[config.mk]
export PLATFORM = asap7
export DESIGN_NAME = json_feed_sequencer
export DESIGN_NICKNAME = d
export VERILOG_FILES = /design/src/rtl/json_feed_sequencer.sv
export SDC_FILE = /design/constraint.sdc
export NUM_CORES = 1
export LEC_CHECK = 0
export BUFFER_PORTS_ARGS = -buffer_cell BUFx2_ASAP7_75t_R
export CAP_MARGIN = 0
export CORE_ASPECT_RATIO = 1.4
export CORE_MARGIN = 1.5
export CORE_UTILIZATION = 50
export CORNER = BC
export DETAILED_ROUTE_END_ITERATION = 16
export GPL_TIMING_DRIVEN = 0
export PLACE_DENSITY = 0.76
export SLEW_MARGIN = 40
export SYNTH_ARGS = -nofsm -noshare
export SYNTH_HDL_FRONTEND = slang
export SYNTH_SLANG_ARGS = --single-unit
[constraint.sdc]
# times in ps, capacitances in fF
create_clock -name clk -period 1000 [get_ports clk]
set_input_delay 50 -clock clk [delete_from_list [all_inputs] [get_ports clk]]
set_output_delay 50 -clock clk [all_outputs]
set_load 1 [all_outputs]
[src/rtl/json_feed_sequencer.sv]
// Feeds one JSON document from BRAM to the parser core byte by byte and
// reports how parsing ended along with the number of bytes the parser took.
module json_feed_sequencer #(
  parameter int unsigned ADDR_W        = 16,
  parameter int unsigned LEN_W         = 16,
  parameter int unsigned DRAIN_TIMEOUT = 64
) (
  input  logic              clk,
  input  logic              rst,
  input  logic              start,
  input  logic              abort,
  input  logic [ADDR_W-1:0] base_addr,
  input  logic [LEN_W-1:0]  doc_len,
  output logic              busy,
  output logic              done,
  output logic [1:0]        status,
  output logic [LEN_W-1:0]  bytes_consumed,
  output logic              mem_en,
  output logic [ADDR_W-1:0] mem_addr,
  input  logic [7:0]        mem_data,
  output logic              par_rst,
  output logic [7:0]        par_byte,
  output logic              par_valid,
  input  logic              par_ready,
  input  logic              par_doc_end,
  input  logic              par_error
);

  localparam int unsigned TMR_W = $clog2(DRAIN_TIMEOUT + 1);

  localparam logic [1:0] ST_OK        = 2'd0;
  localparam logic [1:0] ST_PARSE_ERR = 2'd1;
  localparam logic [1:0] ST_TRUNC     = 2'd2;
  localparam logic [1:0] ST_ABORT     = 2'd3;

  typedef enum logic [2:0] {IDLE, CLEAR, STREAM, DRAIN, DONE} seqStateT;

  seqStateT          state;
  logic [ADDR_W-1:0] baseAddr;
  logic [LEN_W-1:0]  docLen;
  logic [LEN_W-1:0]  issued;
  logic [LEN_W-1:0]  xferCnt;
  logic [TMR_W-1:0]  drainCnt;
  logic              inFlight;
  logic              tailValid;
  logic [7:0]        tailByte;

  logic              xferNow;
  logic [LEN_W-1:0]  xferNext;
  logic [2:0]        pending;
  logic              termNow;
  logic [1:0]        termStatus;
  logic              headValidNext;
  logic [7:0]        headByteNext;
  logic              tailValidNext;
  logic [7:0]        tailByteNext;

  assign xferNow  = par_valid && par_ready;
  assign xferNext = xferCnt + LEN_W'(xferNow);
  assign pending  = 3'(par_valid) + 3'(tailValid) + 3'(inFlight);

  // Read issue counts this cycle's pop as free space, so two entries sustain 1 byte/cycle.
  assign mem_en   = (state == STREAM) && (issued < docLen) && (pending < (3'd2 + 3'(xferNow)));
  assign mem_addr = mem_en ? (baseAddr + ADDR_W'(issued)) : '0;

  // Two-entry FIFO: head is the par_byte/par_valid register, tail sits behind it.
  always_comb begin
    headValidNext = par_valid;
    headByteNext  = par_byte;
    tailValidNext = tailValid;
    tailByteNext  = tailByte;
    if (xferNow) begin
      headValidNext = tailValid || inFlight;
      headByteNext  = tailValid ? tailByte : mem_data;
      tailValidNext = tailValid && inFlight;
      tailByteNext  = mem_data;
    end else if (inFlight) begin
      if (!par_valid) begin
        headValidNext = 1'b1;
        headByteNext  = mem_data;
      end else begin
        tailValidNext = 1'b1;
        tailByteNext  = mem_data;
      end
    end
  end

  // Termination priority: abort, parser error, document end, drain timeout.
  always_comb begin
    termNow    = 1'b0;
    termStatus = ST_OK;
    if (state == CLEAR || state == STREAM || state == DRAIN) begin
      if (abort) begin
        termNow    = 1'b1;
        termStatus = ST_ABORT;
      end else if (par_error) begin
        termNow    = 1'b1;
        termStatus = ST_PARSE_ERR;
      end else if (par_doc_end) begin
        termNow    = 1'b1;
        termStatus = ST_OK;
      end else if (state == DRAIN && drainCnt == TMR_W'(DRAIN_TIMEOUT - 1)) begin
        termNow    = 1'b1;
        termStatus = ST_TRUNC;
      end
    end
  end

  always_ff @(posedge clk) begin
    if (rst) begin
      state          <= IDLE;
      busy           <= 1'b0;
      done           <= 1'b0;
      status         <= ST_OK;
      bytes_consumed <= '0;
      par_rst        <= 1'b0;
      par_valid      <= 1'b0;
      par_byte       <= '0;
      baseAddr       <= '0;
      docLen         <= '0;
      issued         <= '0;
      xferCnt        <= '0;
      drainCnt       <= '0;
      inFlight       <= 1'b0;
      tailValid      <= 1'b0;
      tailByte       <= '0;
    end else begin
      par_rst <= 1'b0;
      done    <= 1'b0;
      case (state)
        IDLE: begin
          if (start) begin
            baseAddr       <= base_addr;
            docLen         <= doc_len;
            issued         <= '0;
            xferCnt        <= '0;
            drainCnt       <= '0;
            busy           <= 1'b1;
            status         <= ST_OK;
            bytes_consumed <= '0;
            if (doc_len == '0) begin
              state  <= DONE;
              done   <= 1'b1;
              status <= ST_TRUNC;
            end else begin
              state   <= CLEAR;
              par_rst <= 1'b1;
            end
          end
        end
        CLEAR, STREAM, DRAIN: begin
          if (termNow) begin
            // Flush the FIFO and drop any read still returning.
            state          <= DONE;
            done           <= 1'b1;
            status         <= termStatus;
            bytes_consumed <= xferNext;
            par_valid      <= 1'b0;
            tailValid      <= 1'b0;
            inFlight       <= 1'b0;
          end else begin
            xferCnt   <= xferNext;
            issued    <= issued + LEN_W'(mem_en);
            inFlight  <= mem_en;
            par_valid <= headValidNext;
            par_byte  <= headByteNext;
            tailValid <= tailValidNext;
            tailByte  <= tailByteNext;
            if (state == CLEAR) begin
              state <= STREAM;
            end else if (state == STREAM && xferNext == docLen) begin
              state    <= DRAIN;
              drainCnt <= TMR_W'(1);
            end else if (state == DRAIN) begin
              drainCnt <= drainCnt + TMR_W'(1);
            end
          end
        end
        DONE: begin
          busy  <= 1'b0;
          state <= IDLE;
        end
        default: state <= IDLE;
      endcase
    end
  end

endmodule

[asap7_excerpts/config.mk]
# Excerpt of asap7/config.mk
# The design's config.mk overrides what is set with ?=.
export DONT_USE_CELLS          = *x1p*_ASAP7* *xp*_ASAP7*
export DONT_USE_CELLS          += SDF* ICG*
export MIN_ROUTING_LAYER       ?= M2
export MIN_CLK_ROUTING_LAYER   ?= M4
export MAX_ROUTING_LAYER       ?= M7
[asap7_excerpts/tech.lef]
# Excerpt of asap7/lef/asap7_tech_1x_201209.lef
LAYER M2
  TYPE ROUTING ;
  DIRECTION HORIZONTAL ;
  WIDTH 0.018 ;
  PITCH 0.045 0.036 ;
END M2
LAYER M3
  TYPE ROUTING ;
  DIRECTION VERTICAL ;
  PITCH 0.036 ;
  WIDTH 0.018 ;
END M3
LAYER M4
  TYPE ROUTING ;
  DIRECTION HORIZONTAL ;
  PITCH 0.048 ;
  WIDTH 0.024 ;
END M4
LAYER M5
  TYPE ROUTING ;
  DIRECTION VERTICAL ;
  PITCH 0.048 ;
  WIDTH 0.024 ;
END M5
LAYER M6
  TYPE ROUTING ;
  DIRECTION HORIZONTAL ;
  PITCH 0.064 ;
  WIDTH 0.032 ;
END M6
LAYER M7
  TYPE ROUTING ;
  DIRECTION VERTICAL ;
  PITCH 0.064 ;
  WIDTH 0.032 ;
  TYPE ROUTING ;
  DIRECTION VERTICAL ;
END M7
# Excerpt of asap7/lef/asap7sc7p5t_28_R_1x_220121a.lef
SITE asap7sc7p5t
  CLASS CORE ;
  SIZE 0.054 BY 0.270 ;
END asap7sc7p5t
[asap7_excerpts/setRC.tcl]
# Excerpt of asap7/setRC.tcl
# Resistance in kohm and capacitance in fF, per um of wire. Final timing uses extracted values instead.
set_layer_rc -layer M2 -resistance 4.62311E-02 -capacitance 1.84542E-01
set_layer_rc -layer M3 -resistance 3.63251E-02 -capacitance 1.53955E-01
set_layer_rc -layer M4 -resistance 2.03083E-02 -capacitance 1.89434E-01
set_layer_rc -layer M5 -resistance 1.93005E-02 -capacitance 1.71593E-01
set_layer_rc -layer M6 -resistance 1.18619E-02 -capacitance 1.76146E-01
set_layer_rc -layer M7 -resistance 1.25311E-02 -capacitance 1.47030E-01
set_wire_rc -signal -resistance 3.23151E-02 -capacitance 1.73323E-01
set_wire_rc -clock -resistance 5.13971E-02 -capacitance 1.44549E-01
[asap7_excerpts/cells.lib]
/* Excerpt of the cell library that the flow read, with its values unchanged. It holds, for a
   selection of cell families, the type with the most instances after synthesis (run 1). Some cells
   of the worst setup path after layout (run 1) are included. Delay tables are given for some arcs
   of that path. Of an arc's conditions, only those that set its delay on the path are kept. Further
   tables are examples, with their first few index points only. All files have the units and
   conditions of the first. Everything else is left out. */
/* asap7/lib/NLDM/asap7sc7p5t_INVBUF_RVT_FF_nldm_220122.lib.gz */
library (asap7sc7p5t_INVBUF_RVT_FF_nldm_211120) {
  delay_model : table_lookup;
  capacitive_load_unit (1,ff);
  leakage_power_unit : "1pW";
  time_unit : "1ps";
  voltage_unit : "1V";
  input_threshold_pct_fall : 50;
  input_threshold_pct_rise : 50;
  nom_temperature : 0;
  nom_voltage : 0.77;
  output_threshold_pct_fall : 50;
  output_threshold_pct_rise : 50;
  slew_lower_threshold_pct_fall : 10;
  slew_lower_threshold_pct_rise : 10;
  slew_upper_threshold_pct_fall : 90;
  slew_upper_threshold_pct_rise : 90;
  operating_conditions (PVT_0P77V_0C) {
    process : 1;
    temperature : 0;
    voltage : 0.77;
  }
  lu_table_template (delay_template_7x7_x1) {
    variable_1 : input_net_transition;
    variable_2 : total_output_net_capacitance;
  }
  cell (BUFx2_ASAP7_75t_R) {
    area : 0.0729;
    pin (Y) {
      direction : output;
      function : "A";
      timing () {
        related_pin : "A";
        timing_sense : positive_unate;
        timing_type : combinational;
        cell_fall (delay_template_7x7_x1) {
          index_1 ("5, 10, 20, 40, 80, 160, 320");
          index_2 ("1.44, 2.88, 5.76, 11.52, 23.04, 46.08, 92.16");
          values ( \
            "13.3951, 15.6055, 19.421, 26.363, 39.8217, 66.6058, 120.096", \
            "15.033, 17.2451, 21.0313, 27.9712, 41.4448, 68.2199, 121.71", \
            "18.1586, 20.3794, 24.1683, 31.066, 44.5322, 71.325, 124.821", \
            "22.9131, 25.2633, 29.1814, 36.1697, 49.6531, 76.4239, 129.922", \
            "29.5341, 32.0679, 36.0939, 43.2757, 56.7233, 83.4518, 136.725", \
            "38.7051, 41.5085, 45.8997, 53.2235, 66.7106, 93.3994, 146.873", \
            "51.8613, 55.0698, 59.9474, 67.7138, 81.4166, 108.192, 161.789" \
          );
        }
      }
    }
    pin (A) {
      direction : input;
      capacitance : 0.577042;
      rise_capacitance : 0.577042;
      fall_capacitance : 0.576706;
    }
  }
  cell (INVx1_ASAP7_75t_R) {
    area : 0.04374;
    leakage_power () {
      value : 32.6162;
    }
    pin (Y) {
      direction : output;
      function : "!A";
    }
    pin (A) {
      direction : input;
      capacitance : 0.683716;
      rise_capacitance : 0.683678;
      fall_capacitance : 0.683716;
    }
  }
}
/* asap7/lib/NLDM/asap7sc7p5t_OA_RVT_FF_nldm_211120.lib.gz */
library (asap7sc7p5t_OA_RVT_FF_nldm_211120) {
  lu_table_template (delay_template_7x7_x1) {
    variable_1 : input_net_transition;
    variable_2 : total_output_net_capacitance;
  }
  power_lut_template (power_template_7x7_x1) {
    variable_1 : input_transition_time;
    variable_2 : total_output_net_capacitance;
  }
  cell (OA211x2_ASAP7_75t_R) {
    area : 0.11664;
    leakage_power () {
      value : 109.87;
    }
    pin (Y) {
      direction : output;
      function : "(A1 * B * C) + (A2 * B * C)";
      internal_power () {
        related_pin : "C";
        when : "(!A1 * A2 * B)";
        rise_power (power_template_7x7_x1) {
          index_1 ("5, 10, 20");
          index_2 ("1.44, 2.88");
          values ( \
            "0.241871, 0.248194", \
            "0.239628, 0.245737", \
            "0.236844, 0.242005" \
          );
        }
      }
    }
    pin (A1) {
      direction : input;
      capacitance : 0.541166;
      rise_capacitance : 0.536639;
      fall_capacitance : 0.541166;
    }
    pin (A2) {
      direction : input;
      capacitance : 0.570419;
      rise_capacitance : 0.570067;
      fall_capacitance : 0.570419;
    }
    pin (B) {
      direction : input;
      capacitance : 0.437017;
      rise_capacitance : 0.437017;
      fall_capacitance : 0.430291;
    }
    pin (C) {
      direction : input;
      capacitance : 0.447261;
      rise_capacitance : 0.447261;
      fall_capacitance : 0.439142;
    }
  }
  cell (OA221x2_ASAP7_75t_R) {
    area : 0.23328;
    pin (Y) {
      direction : output;
      function : "(A1 * B1 * C) + (A1 * B2 * C) + (A2 * B1 * C) + (A2 * B2 * C)";
      timing () {
        related_pin : "B2";
        timing_sense : positive_unate;
        timing_type : combinational;
        when : "(A1 * !A2 * !B1 * C)";
        cell_fall (delay_template_7x7_x1) {
          index_1 ("5, 10, 20, 40, 80, 160, 320");
          index_2 ("1.44, 2.88, 5.76, 11.52, 23.04, 46.08, 92.16");
          values ( \
            "22.8921, 25.7014, 30.2277, 37.8903, 51.8113, 78.7738, 132.382", \
            "24.1364, 26.9421, 31.4659, 39.1226, 53.0522, 80.017, 133.623", \
            "27.1048, 29.9007, 34.4087, 42.0746, 56.0119, 82.975, 136.591", \
            "33.0725, 35.8975, 40.4665, 48.136, 62.1099, 89.0728, 142.691", \
            "42.0717, 45.0898, 49.8222, 57.7026, 71.7974, 98.8286, 152.444", \
            "55.3093, 58.633, 63.6764, 71.7602, 85.9623, 113.097, 166.848", \
            "76.1415, 79.8407, 85.4017, 93.9413, 108.39, 135.491, 189.229" \
          );
        }
      }
    }
    pin (A1) {
      direction : input;
      capacitance : 0.961795;
      rise_capacitance : 0.961795;
      fall_capacitance : 0.953844;
    }
    pin (A2) {
      direction : input;
      capacitance : 1.02501;
      rise_capacitance : 1.02501;
      fall_capacitance : 1.00875;
    }
    pin (B1) {
      direction : input;
      capacitance : 0.942725;
      rise_capacitance : 0.942725;
      fall_capacitance : 0.935752;
    }
    pin (B2) {
      direction : input;
      capacitance : 1.00898;
      rise_capacitance : 1.00898;
      fall_capacitance : 0.994162;
    }
    pin (C) {
      direction : input;
      capacitance : 0.985599;
      rise_capacitance : 0.983979;
      fall_capacitance : 0.985599;
    }
  }
}
/* asap7/lib/NLDM/asap7sc7p5t_SIMPLE_RVT_FF_nldm_211120.lib.gz */
library (asap7sc7p5t_SIMPLE_RVT_FF_nldm_250407) {
  lu_table_template (delay_template_7x7) {
    variable_1 : input_net_transition;
    variable_2 : total_output_net_capacitance;
  }
  cell (OR2x2_ASAP7_75t_R) {
    area : 0.08748;
    pin (Y) {
      direction : output;
      function : "(A) + (B)";
      timing () {
        related_pin : "B";
        timing_sense : positive_unate;
        timing_type : combinational;
        cell_fall (delay_template_7x7) {
          index_1 ("5, 10, 20, 40, 80, 160, 320");
          index_2 ("1.44, 2.88, 5.76, 11.52, 23.04, 46.08, 92.16");
          values ( \
            "16.225, 18.6723, 22.7741, 29.9902, 43.6245, 70.4818, 124.008", \
            "17.7157, 20.1673, 24.2669, 31.485, 45.1278, 71.9987, 125.53", \
            "20.7449, 23.1828, 27.2918, 34.5244, 48.1613, 75.0262, 128.562", \
            "25.3558, 27.8826, 32.067, 39.4018, 53.0628, 79.912, 133.431", \
            "31.7211, 34.3749, 38.662, 46.0449, 59.873, 86.7579, 140.292", \
            "40.5492, 43.4688, 47.965, 55.4839, 69.2089, 96.2105, 149.902", \
            "53.1257, 56.3535, 61.3534, 69.1992, 83.0302, 109.82, 163.451" \
          );
        }
      }
    }
    pin (A) {
      direction : input;
      capacitance : 0.574119;
      rise_capacitance : 0.561511;
      fall_capacitance : 0.574119;
    }
    pin (B) {
      direction : input;
      capacitance : 0.572042;
      rise_capacitance : 0.572042;
      fall_capacitance : 0.571471;
    }
  }
}
/* asap7/lib/NLDM/asap7sc7p5t_SEQ_RVT_FF_nldm_220123.lib */
library (asap7sc7p5t_SEQ_RVT_FF_nldm_220123) {
  power_lut_template (passive_power_template_7x1) {
    variable_1 : input_transition_time;
  }
  cell (DFFHQNx1_ASAP7_75t_R) {
    area : 0.2916;
    leakage_power () {
      value : 150.698;
    }
    pin (QN) {
      direction : output;
      function : "IQN";
    }
    pin (CLK) {
      direction : input;
      capacitance : 0.52201;
      rise_capacitance : 0.517449;
      fall_capacitance : 0.52201;
      internal_power () {
        when : "(!D * !QN)";
        fall_power (passive_power_template_7x1) {
          index_1 ("5, 10");
          values ( \
            "0.729938, 0.724046" \
          );
        }
      }
    }
    pin (D) {
      direction : input;
      capacitance : 0.62135;
      rise_capacitance : 0.62135;
      fall_capacitance : 0.619256;
    }
    ff (IQN,IQNN) {
      clocked_on : "CLK";
      next_state : "!D";
    }
  }
}
* Use of the excerpt's cells after synthesis (run 1)
Cells by type:
- DFFHQNx1 | count 114, area of all instances 33.242 µm²
- INVx1 | count 91, area of all instances 3.980 µm²
- OA211x2 | count 66, area of all instances 7.698 µm²
- BUFx2 | count 50, area of all instances 3.645 µm²
- OR2x2 | count 39, area of all instances 3.412 µm²
- OA221x2 | count 1, area of all instances 0.233 µm²
- other types (44) | count 526, area of all instances 58.437 µm²
- all cells | count 887, area of all instances 110.648 µm²

* Cell delays on the worst setup path of the routed design (run 1)
With extracted wires. A load is pins plus wire; the timer also models wire resistance, so a delay can differ from the table's value at that load.
Launch: path type reg2out, launch clock arrival 61.6 ps
Arc by arc:
- DFFHQNx1 | timing arc CLK->QN, transitions rise->fall, wire delay to the input 0.0 ps, slew at the input 10.6 ps, load 0.59 fF, cell delay 33.2 ps
- BUFx2 | timing arc A->Y, transitions fall->fall, wire delay to the input 0.0 ps, slew at the input 11.8 ps, load 7.70 fF, cell delay 23.3 ps
- OR2x2 | timing arc B->Y, transitions fall->fall, wire delay to the input 0.3 ps, slew at the input 23.6 ps, load 1.70 fF, cell delay 22.0 ps
- FAx1 | timing arc CI->CON, transitions fall->rise, wire delay to the input 0.1 ps, slew at the input 8.9 ps, load 2.87 fF, cell delay 26.0 ps
- FAx1 | timing arc CI->CON, transitions rise->fall, wire delay to the input 0.1 ps, slew at the input 53.3 ps, load 2.32 fF, cell delay 30.2 ps
- MAJx2 | timing arc C->Y, transitions fall->fall, wire delay to the input 0.2 ps, slew at the input 39.6 ps, load 2.53 fF, cell delay 28.9 ps
- OA221x2 | timing arc B2->Y, transitions fall->fall, wire delay to the input 0.4 ps, slew at the input 12.3 ps, load 2.91 fF, cell delay 27.5 ps
- OR5x1 | timing arc D->Y, transitions fall->fall, wire delay to the input 0.4 ps, slew at the input 14.1 ps, load 0.69 fF, cell delay 32.5 ps
- AND4x1 | timing arc B->Y, transitions fall->fall, wire delay to the input 0.1 ps, slew at the input 11.2 ps, load 2.01 fF, cell delay 16.2 ps
- AO221x1 | timing arc C->Y, transitions fall->fall, wire delay to the input 0.2 ps, slew at the input 12.9 ps, load 1.12 fF, cell delay 24.1 ps
- NAND2x1 | timing arc A->Y, transitions fall->rise, wire delay to the input 0.1 ps, slew at the input 10.8 ps, load 2.45 fF, cell delay 14.4 ps
- MAJx2 | timing arc C->Y, transitions rise->rise, wire delay to the input 0.2 ps, slew at the input 20.0 ps, load 1.79 fF, cell delay 20.8 ps
- AOI211x1 | timing arc A2->Y, transitions rise->fall, wire delay to the input 0.1 ps, slew at the input 10.6 ps, load 1.33 fF, cell delay 15.7 ps
- AOI21x1 | timing arc B->Y, transitions fall->rise, wire delay to the input 0.1 ps, slew at the input 22.5 ps, load 0.84 fF, cell delay 12.2 ps
- BUFx2 | timing arc A->Y, transitions rise->rise, wire delay to the input 0.1 ps, slew at the input 14.2 ps, load 1.30 fF, cell delay 15.3 ps
At the end point: arrival time 406.6 ps, data required time 950.0 ps, setup slack 543.4 ps

==> qor.log, run 1 <==
INFO  run_status     run_status=completed
INFO  global_route   grt_util_m4=0.0239
INFO  cts            postCtsResizedCells=0
INFO  sta            timing.final.crit_period=457ps
INFO  sta            worst_clock_skew=5.63ps
INFO  sta            report.final.setup_viol=0
INFO  setup_path     timing.critical_path.max_delay_family=adder cells
INFO  synthesis      synth_cell_type_count=50
INFO  synthesis      synthTopCellsByArea=DFFHQNx1 (30%), OA211x2 (7.0%), XNOR2x2 (6.1%), NAND2x1 (5.2%), AND2x2 (4.3%)
INFO  synthesis      syn_nets=936
INFO  synthesis      netlist_area=111um2
INFO  sta            worst_pin_slew=60.1ps
INFO  setup_path     timing.critical_path.to=mem_addr[15]
INFO  setup_path     r2r.worst_path.cells=10
INFO  sta            rsz_0062_raised_after_global_routing=no
INFO  synthesis      yosysTopAreaCell=DFFHQNx1
INFO  placed_design  detailedPlace.worstSlack=609ps
INFO  cts            tritoncts=built
INFO  global_route   grt_pass1_vias=7776
INFO  placed_design  hpwlAfterDp=1920um
INFO  global_route   grt_pass1_wl=3940um
INFO  floorplanning  dieHeight=20.6um
INFO  cts            cts_root_buffer=BUFx4
INFO  synthesis      synthesis.instances=887
INFO  setup_path     critical-path-max-stage-delay=33ps
INFO  global_route   grt_use_total=0.0946
INFO  setup_path     path_depth=14
INFO  routing        m3_wirelength_from_detailed_routing=1340um
INFO  placed_design  place_congestion=0.554
INFO  floorplanning  placementRows=64
INFO  setup_path     path_buf_inv=2
INFO  floorplanning  initial_core_utilization=0.511
INFO  power_and_ir_drop cellLeakagePower=89.1nW
INFO  floorplanning  pin_count=94
INFO  routing        wl_m4=191um
INFO  synthesis      proportion_of_netlist_area_held_by_the_largest_area_contributor=0.300
INFO  synthesis      yosysSeqAreaShare=0.300
INFO  setup_path     crit_type=flop to output pin
INFO  synthesis      yosysWarnings=1
INFO  setup_path     worst_path_cell_chain=BUFx2 > OR2x2 > FAx1 > FAx1 > MAJx2 > OA221x2 > OR5x1 > AND4x1 > AO221x1 > NAND2x1 > MAJx2 > AOI211x1 > AOI21x1 > BUFx2
INFO  finish         n_fill_cell=1150
INFO  routing        final_antenna_net_count=0
INFO  setup_path     critical_path.startpoint=issued[0]$_SDFFE_PP0P_
INFO  global_route   global_route.usage.m2=0.195
INFO  routing        drt_first_iter_violations=235
INFO  setup_path     timing.reg2reg.setup_slack=634ps
INFO  finish         multiInputGateArea=67.1um2
INFO  setup_path     path_max_fanout=9
INFO  routing        routed-via-count=8282
INFO  setup_path     critPathRequiredTime=950ps
INFO  synthesis      yosys_register_bits=114
INFO  synthesis      post_synth.cell_area_avg=0.125um2
INFO  cts            clkSlewWorstSetupHoldPaths=11ps
INFO  cts            clock_sinks=114
INFO  placed_design  io_buffers=92
INFO  routing        drtPass1Iterations=4
INFO  setup_path     r2r-end=drainCnt[1]$_SDFFE_PP0P_
INFO  finish         ff_latch_area=33.2um2
INFO  routing        routed_length_per_placed_instance=2.18um
INFO  synthesis      async_flop_share=0
INFO  worst_hold_path hold_removal_path_class=input port to flop
INFO  global_route   busiest_layer=M3
INFO  cts            postCtsSetupBuffers=0
INFO  sta            finalHoldViolCount=0
INFO  setup_path     crit_arrival=407ps
INFO  sta            max_freq=2190MHz
INFO  setup_path     worst_r2r_startpoint=xferCnt[1]$_SDFFE_PP0P_
INFO  floorplanning  floorplan.die.width=15.6um
INFO  finish         drive_above_1_share=0.465
INFO  finish         layout.nets=1047
INFO  finish         insertedDiodeCount=0
INFO  power_and_ir_drop ir_drop=1.43mV
INFO  global_route   globalRouteOverflowTotal=0
INFO  floorplanning  placeableCoreArea=216um2
INFO  cts            cts-hold-fix-buffers=0
INFO  setup_path     worst_setup_path_end_kind=output pin
INFO  global_route   m3_usage=0.212
INFO  setup_path     timing.critical_path.slowest_stage_cell=DFFHQNx1
INFO  cts            count_of_h_tree_levels_built_during_cts=4
INFO  finish         finalNonFillerCells=1139
INFO  cts            cts_bufs_inserted=17
INFO  power_and_ir_drop power.density=4290nW/um2
INFO  sta            layout_setup_ws=543ps
INFO  setup_path     setup.worst_path.start_class=flop
INFO  sta            timing.final.max_slew_violations=0
INFO  routing        post-route-drc-count=0
INFO  sta            setup-tns-final=0ps
INFO  sta            worst_slew_margin_rel=0.812
INFO  job            cap_viol_max_count=0
INFO  finish         post_synthesis_to_final_layout_area_growth=15.3%
INFO  routing        postRouteWirelength=2480um
INFO  global_route   largest_net_degree_at_the_start_of_global_routing=17
INFO  floorplanning  dieArea=321um2
INFO  routing        m2_length=880um
INFO  routing        via_per_inst=7.27
INFO  synthesis      synth-main-ff-cell=DFFHQNx1
INFO  cts            clock_tree.buffer_depth=2
INFO  sta            min_period_over_period=0.457
INFO  placed_design  dp_cells=1107
INFO  worst_hold_path holdPathStages=2
INFO  cts            clkLatencyLatePin=64ps
## cell type report
type	instances	area share
multi-input combinational	616	0.526
sequential	114	0.261
timing repair buffer	92	0.0526
clock buffer	30	0.0497
buffer	63	0.0480
inverter	94	0.0327
tap	128	0.0293
clock inverter	2	0.00114
## cell usage after synthesis, types with 4 or more instances
cell and instances:
OR3x1 31, OR2x2 39, INVx1 91, AO221x1 12, DFFHQNx1 114, AO21x1 49, OA211x2 66, MAJx2 11
OA31x2 7, AOI21x1 8, OR4x1 13, AND5x1 5, AND3x1 30, NAND2x1 66, AND2x2 55, OR5x1 15
AOI211x1 12, OR4x2 4, AND4x1 19, OAI21x1 18, NOR2x1 43, XNOR2x2 42, OAI22x1 4, OA21x2 33
XOR2x2 10, BUFx6f 5, AO22x1 4, BUFx2 50
## per-stage QoR
step	total power, mW	util	hold slack [ps]	instance area, um2
6_report	0.548	0.589	7.81	128
5_1_grt	0.559	0.589	4.36	128
4_1_cts	0.549	0.589	4.17	128
3_5_place_dp	0.297	0.559	37.7	121
3_3_place_gp	0.296	0.559	37.8	121
2_1_floorplan	0.279	-	35.3	111
## metal layers
| layer | share of wire | vias up |
|---|---|---|
| M1 | - | 3298 |
| M5 | 0.027 | 0 |
| M2 | 0.35 | 4497 |
| M7 | 0 | - |
| M6 | 0 | 0 |
| M4 | 0.077 | 67 |
| M3 | 0.54 | 420 |
## cell families after synthesis
logic type	count (synthesis)	share of synthesized area
adders and majority gates	13	0.0167
xor gates and xnor gates	53	0.0770
AOI/OAI and AO/OA	222	0.239
buffers and inverters	157	0.0930
DFF	114	0.300
and+or+nand+nor	328	0.274
## layout by cell type (no fill, tap or decap), drive strengths merged, types with 19 or more instances in the layout
cell type	synthesis	layout
AND3	30	30
NAND2	66	66
AND4	19	19
AO21	49	49
OA211	66	66
AND2	56	56
OR3	32	32
NOR2	43	43
OR2	40	40
DFFHQN	114	114
BUF	63	185
OA21	33	33
XNOR2	42	42
INV	94	96
## worst reg2reg max path: stages (launching register included)
cell,delay [ps]
DFFHQNx1,53
OR2x2,25
OR5x2,49
OR4x2,47
OR5x1,35
AND4x1,14
OR5x1,34
BUFx3,21
OA21x2,27
AO221x1,25
AO33x2,30
## flip-flops by register name, summed over array words and instances, names as in the netlist, 2 cells and up
register        cells
tailByte            8
status              2
baseAddr           16
bytes_consumed     16
xferCnt            16
par_byte            8
docLen             16
state               3
drainCnt            7
issued             16
## power breakdown
group	switching [mW]	total (mW)	internal, mW
Sequential	0.00951	0.193	0.184
Combinational	0.0507	0.0994	0.0486
Clock	0.0767	0.255	0.179
## worst min-delay path by stage
stage | end | from | slack (ps)
CTS | baseAddr[11]$_SDFFE_PP0P_ | base_addr[11] | 4
detailed placement | drainCnt[6]$_SDFFE_PP0P_ | drainCnt[6]$_SDFFE_PP0P_ | 38
global route | baseAddr[0]$_SDFFE_PP0P_ | base_addr[0] | 4
floorplan | drainCnt[6]$_SDFFE_PP0P_ | drainCnt[6]$_SDFFE_PP0P_ | 35
finish | baseAddr[1]$_SDFFE_PP0P_ | base_addr[1] | 8
global placement | drainCnt[6]$_SDFFE_PP0P_ | drainCnt[6]$_SDFFE_PP0P_ | 38
No activity file was read; power rests on OpenSTA's default activity.
==> run 2, diff against run 1 <==
==> constraint.sdc (replaced) <==
# times in ps, capacitances in fF
create_clock -name clk -period 440 [get_ports clk]
set_input_delay 22 -clock clk [delete_from_list [all_inputs] [get_ports clk]]
set_output_delay 22 -clock clk [all_outputs]
set_load 1 [all_outputs]
==> qor.log, run 2 (same netlist as run 1, synthesis figures left out) <==
INFO  sta            worst_pin_slew=60.9ps
INFO  sta            finalHoldViolCount=0
INFO  global_route   globalRouteOverflowTotal=0
INFO  placed_design  placed_area=121um2
INFO  finish         multiInputGateArea=67.1um2
INFO  cts            cts_bufs_inserted=17
INFO  setup_path     crit_arrival=404ps
INFO  job            cap_viol_max_count=0
INFO  floorplanning  placeableCoreArea=216um2
INFO  setup_path     worst_setup_path_end_kind=output pin
INFO  sta            report.final.setup_viol=0
INFO  power_and_ir_drop power.density=9490nW/um2
INFO  global_route   grt_use_total=0.0970
INFO  placed_design  hpwlAfterDp=1920um
INFO  routing        via_per_inst=7.17
INFO  cts            clkLatencyLatePin=64ps
INFO  floorplanning  initial_core_utilization=0.511
INFO  finish         final_design_area_no_fill=133um2
INFO  cts            count_of_h_tree_levels_built_during_cts=4
INFO  run_status     run_status=completed
INFO  sta            worst_slew_margin_rel=0.810
INFO  routing        m3_wirelength_from_detailed_routing=1400um
INFO  setup_path     path_max_fanout=9
INFO  placed_design  place_congestion=0.554
INFO  finish         layout.cells.most_common=BUFx2
INFO  routing        postRouteWirelength=2580um
INFO  global_route   largest_net_degree_at_the_start_of_global_routing=17
INFO  finish         final_standard_cell_utilization_of_the_core=0.614
INFO  finish         ff_latch_area=33.2um2
INFO  cts            clkSlewWorstSetupHoldPaths=11ps
INFO  routing        routed-via-count=8689
INFO  sta            timing.final.crit_period=426ps
INFO  cts            tritoncts=built
INFO  routing        routed_length_per_placed_instance=2.13um
INFO  finish         drive_above_1_share=0.501
INFO  floorplanning  dieHeight=20.6um
INFO  global_route   grt_pass1_vias=8166
INFO  sta            holdWs=2.87ps
INFO  worst_hold_path hold_removal_path_class=input port to flop
INFO  finish         layout.cells.most_common_list=BUFx2 (216), DFFHQNx1 (114), INVx1 (91)
INFO  routing        post-route-drc-count=0
INFO  routing        drtPass1Iterations=4
INFO  routing        final_antenna_net_count=0
INFO  routing        m2_length=918um
INFO  cts            clock_sinks=114
INFO  cts            clock_tree.buffer_depth=2
INFO  finish         post_synthesis_to_final_layout_area_growth=20.1%
INFO  floorplanning  pin_count=94
INFO  power_and_ir_drop design_power_total=1.26mW
INFO  routing        drt_first_iter_violations=187
INFO  finish         insertedDiodeCount=0
INFO  floorplanning  dieArea=321um2
INFO  cts            cts_root_buffer=BUFx4
INFO  placed_design  io_buffers=92
INFO  setup_path     setup.worst_path.start_class=flop
INFO  finish         layout.nets=1120
INFO  sta            min_period_over_period=0.968
INFO  sta            max_freq=2350MHz
INFO  sta            timing.final.max_slew_violations=0
INFO  finish         n_fill_cell=1129
INFO  floorplanning  placementRows=64
INFO  sta            worst_clock_skew=5.44ps
INFO  global_route   grt_pass1_wl=4060um
INFO  routing        wl_m4=182um
INFO  setup_path     crit_type=flop to output pin
INFO  power_and_ir_drop ir_drop=3.29mV
INFO  floorplanning  floorplan.die.width=15.6um
INFO  setup_path     critPathRequiredTime=418ps
INFO  routing        top_routing_layer_in_use=M5
INFO  power_and_ir_drop cellLeakagePower=92.3nW
run 2: cell type report:
class                   instances  share of cell area
multi-input cells             616               0.505
well taps                     128              0.0281
flip-flops and latches        114               0.250
clock inverters                 2             0.00110
clock buffers                  30              0.0477
repair buffers                165              0.0906
plain buffers                  63              0.0461
inverters                      94              0.0314
run 2: repair_timing:
item | in CTS | in global routing
hold buffers | 70 | 2
endpoints found under the hold margin | 53 | 2
gates resized for setup | 0 | 0
setup endpoints to repair | 0 | 1
setup buffers | 0 | 1
run 2: power breakdown:
group / leakage [nW] / total (mW) / internal [mW] / switching, mW
sequential: 18.7 / 0.439 / 0.417 / 0.0216
clock: 6.16 / 0.581 / 0.406 / 0.175
combinational: 67.5 / 0.241 / 0.121 / 0.120
run 2: per-stage QoR:
| stage | setup WS (ps) | instances | TNS, ps |
|---|---|---|---|
| after CTS | 9.22 | 1209 | 0 |
| after global routing | -0.701 | 1212 | -0.701 |
| after global placement | 76.6 | 1107 | 0 |
| after floorplan | 100 | 887 | 0 |
| after detailed placement | 76.2 | 1107 | 0 |
| final | 14.2 | 1212 | 0 |
run 2: path summary, 6_finish.rpt:
check / depth (start not counted) / end / slack (ps) / from
min reg2reg: 1 / drainCnt[6]$_SDFFE_PP0P_ / 38 / drainCnt[6]$_SDFFE_PP0P_
max reg2reg: 10 / drainCnt[1]$_SDFFE_PP0P_ / 72 / xferCnt[1]$_SDFFE_PP0P_
min: 5 / state[2]$_SDFFE_PP0P_ / 3 / start
max: 14 / mem_addr[15] / 14 / issued[0]$_SDFFE_PP0P_
run 2: routing by layer:
metal,vias to the layer above,track usage
M7,-,0
M2,4702,0.198
M4,74,0.0225
M6,0,0
M3,469,0.220
M1,3444,-
M5,0,0.0246
run 2: worst max-delay path: stages (launching register included):
cell	delay, ps
DFFHQNx1	33
BUFx2	23
OR2x2	23
FAx1	27
FAx1	26
MAJx2	28
OA221x2	28
OR5x1	32
AND4x1	16
AO221x1	24
NAND2x1	14
MAJx2	21
AOI211x1	16
AOI21x1	12
BUFx2	15
==> run 3, diff against run 2 <==
--- a/config.mk
+++ b/config.mk
@@ -7,13 +7,15 @@
 export LEC_CHECK = 0
 export BUFFER_PORTS_ARGS = -buffer_cell BUFx2_ASAP7_75t_R
 export CAP_MARGIN = 0
+export CELL_PAD_IN_SITES_DETAIL_PLACEMENT = 1
+export CELL_PAD_IN_SITES_GLOBAL_PLACEMENT = 2
 export CORE_ASPECT_RATIO = 1.4
 export CORE_MARGIN = 1.5
-export CORE_UTILIZATION = 50
+export CORE_UTILIZATION = 39
 export CORNER = BC
 export DETAILED_ROUTE_END_ITERATION = 16
 export GPL_TIMING_DRIVEN = 0
-export PLACE_DENSITY = 0.76
+export PLACE_DENSITY = 0.88
 export SLEW_MARGIN = 40
 export SYNTH_ARGS = -nofsm -noshare
 export SYNTH_HDL_FRONTEND = slang
==> qor.log, run 3 (same netlist as run 1, synthesis figures left out) <==
INFO  cts            cts_bufs_inserted=17
INFO  power_and_ir_drop cell_internal_pwr=0.837mW
INFO  floorplanning  initial_core_utilization=0.395
INFO  global_route   grt_pass1_vias=8522
INFO  floorplanning  placeableCoreArea=280um2
INFO  cts            clkSlewWorstSetupHoldPaths=11ps
INFO  setup_path     critical-path-max-stage-delay=36ps
INFO  setup_path     critPathRequiredTime=418ps
INFO  routing        routed-via-count=8697
INFO  sta            max_freq=2360MHz
INFO  power_and_ir_drop power.density=8710nW/um2
INFO  routing        routed_length_per_placed_instance=2.36um
INFO  cts            clkLatencyLatePin=62ps
INFO  power_and_ir_drop cellLeakagePower=90.7nW
INFO  placed_design  place_congestion=0.569
INFO  sta            setup-tns-final=0ps
INFO  cts            cts_root_buffer=BUFx4
INFO  finish         layout.cells.most_common=BUFx2
INFO  worst_hold_path hold_removal_path_class=input port to flop
INFO  sta            min_period_over_period=0.962
INFO  cts            clock_sinks=114
INFO  floorplanning  pin_count=94
INFO  finish         layout.cells.most_common_list=BUFx2 (213), DFFHQNx1 (114), INVx1 (91)
INFO  finish         layout.nets=1119
INFO  global_route   globalRouteOverflowTotal=0
INFO  setup_path     setup.worst_path.start_class=flop
INFO  routing        postRouteWirelength=2890um
INFO  routing        final_antenna_net_count=0
INFO  cts            count_of_h_tree_levels_built_during_cts=4
INFO  cts            clock_tree.buffer_depth=2
INFO  sta            finalHoldViolCount=0
INFO  setup_path     timing.critical_path.max_delay_family=adder cells
INFO  global_route   largest_net_degree_at_the_start_of_global_routing=17
INFO  sta            timing.final.crit_period=423ps
INFO  setup_path     path_buf_inv=2
INFO  setup_path     crit_type=flop to output pin
INFO  floorplanning  floorplan.die.width=17.2um
INFO  floorplanning  dieHeight=22.9um
INFO  placed_design  hpwlAfterDp=2160um
INFO  setup_path     timing.critical_path.slowest_stage_cell=DFFHQNx1
INFO  setup_path     crit_arrival=401ps
INFO  routing        drtPass1Iterations=3
INFO  finish         drive_above_1_share=0.499
INFO  setup_path     worst_setup_path_end_kind=output pin
INFO  routing        via_per_inst=7.09
INFO  finish         post_synthesis_to_final_layout_area_growth=19.2%
INFO  power_and_ir_drop pwr-share-comb=0.212
INFO  job            cap_viol_max_count=0
INFO  cts            tritoncts=built
INFO  routing        drt_first_iter_violations=165
INFO  setup_path     path_max_fanout=9
INFO  power_and_ir_drop clock_power_share=0.406
INFO  floorplanning  placementRows=73
INFO  sta            report.final.setup_viol=0
INFO  power_and_ir_drop switchingPower=0.311mW
INFO  sta            worst_pin_slew=63.5ps
INFO  power_and_ir_drop p_seq_frac=0.383
INFO  floorplanning  dieArea=395um2
INFO  routing        post-route-drc-count=0
INFO  global_route   grt_use_total=0.0878
INFO  run_status     run_status=completed
INFO  sta            worst_slew_margin_rel=0.802
INFO  sta            worst_clock_skew=3.69ps
INFO  sta            holdWs=2.97ps
INFO  placed_design  io_buffers=92
INFO  power_and_ir_drop ir_drop=2.90mV
INFO  power_and_ir_drop switching_fraction_of_total_power=0.271
INFO  finish         insertedDiodeCount=0
INFO  global_route   grt_pass1_wl=4440um
INFO  sta            timing.final.max_slew_violations=0
INFO  finish         final_standard_cell_utilization_of_the_core=0.471
INFO  setup_path     worst_path_cell_chain=BUFx3 > OR2x2 > FAx1 > FAx1 > MAJx2 > OA221x2 > OR5x1 > AND4x1 > AO221x1 > NAND2x1 > MAJx2 > AOI211x1 > AOI21x1 > BUFx2
-- run 3: cell types whose count changed in the layout (fill, tap and decap cells not counted) --
cell	change
BUFx2	-3
BUFx24	-3
BUFx4f	+3
BUFx12	-2
BUFx3	+1
-- run 3: worst min-delay path, cell delays in order --
cell and delay [ps]:
BUFx2 10, BUFx2 14, AO21x1 19, OAI21x1 9
-- run 3: power by group through the flow --
stage	Combinational [mW]	Clock, mW	Sequential (mW)
6_report	0.243	0.466	0.440
5_1_grt	0.254	0.483	0.441
4_1_cts	0.244	0.469	0.440
3_5_place_dp	0.229	0	0.451
3_3_place_gp	0.228	0	0.451
2_1_floorplan	0.187	0	0.447
-- run 3: what timing repair did --
item,CTS,global route
resized for setup,0,1
hold buffers,70,1
endpoints found under the hold margin,53,1
endpoints found under the setup margin,0,1
setup buffers,0,1
-- run 3: cell type report --
cell class                      instances  area [um2]
Clock inverter                          2       0.146
Timing Repair Buffer                  164        12.0
Tap cell                              146        4.26
Multi-Input combinational cell        616        67.1
Sequential cell                       114        33.2
Inverter                               94        4.17
Clock buffer                           27        4.84
Buffer                                 63        6.14
Fill cell                            1941         148
-- run 3: metal layers --
layer / track usage / routed length, um / vias up / share of wire
M1: - / - / 3439 / -
M2: 0.179 / 1100 / 4873 / 0.38
M3: 0.196 / 1550 / 315 / 0.54
M4: 0.0223 / 169 / 70 / 0.058
M5: 0.0248 / 78 / 0 / 0.027
M6: 0 / 0 / 0 / 0
M7: 0 / 0 / - / 0
-- run 3: worst paths after layout --
path / startpoint / endpoint / slack (ps) / cells past startpoint
setup / recovery: issued[0]$_SDFFE_PP0P_ / mem_addr[15] / 17 / 14
hold / removal: rst / issued[15]$_SDFFE_PP0P_ / 3 / 4
setup reg to reg: xferCnt[1]$_SDFFE_PP0P_ / drainCnt[1]$_SDFFE_PP0P_ / 73 / 10
hold reg to reg: drainCnt[6]$_SDFFE_PP0P_ / drainCnt[6]$_SDFFE_PP0P_ / 37 / 1
-- run 3: stage by stage --
stage	worst slack, ps	area (um2)	total power [mW]	instances
detailed placement	73.2	122	0.680	1125
finish	16.7	132	1.15	1226
CTS	7.82	132	1.15	1224
global placement	73.0	122	0.678	1125
global route	-0.795	132	1.18	1226
floorplan	100	111	0.634	887
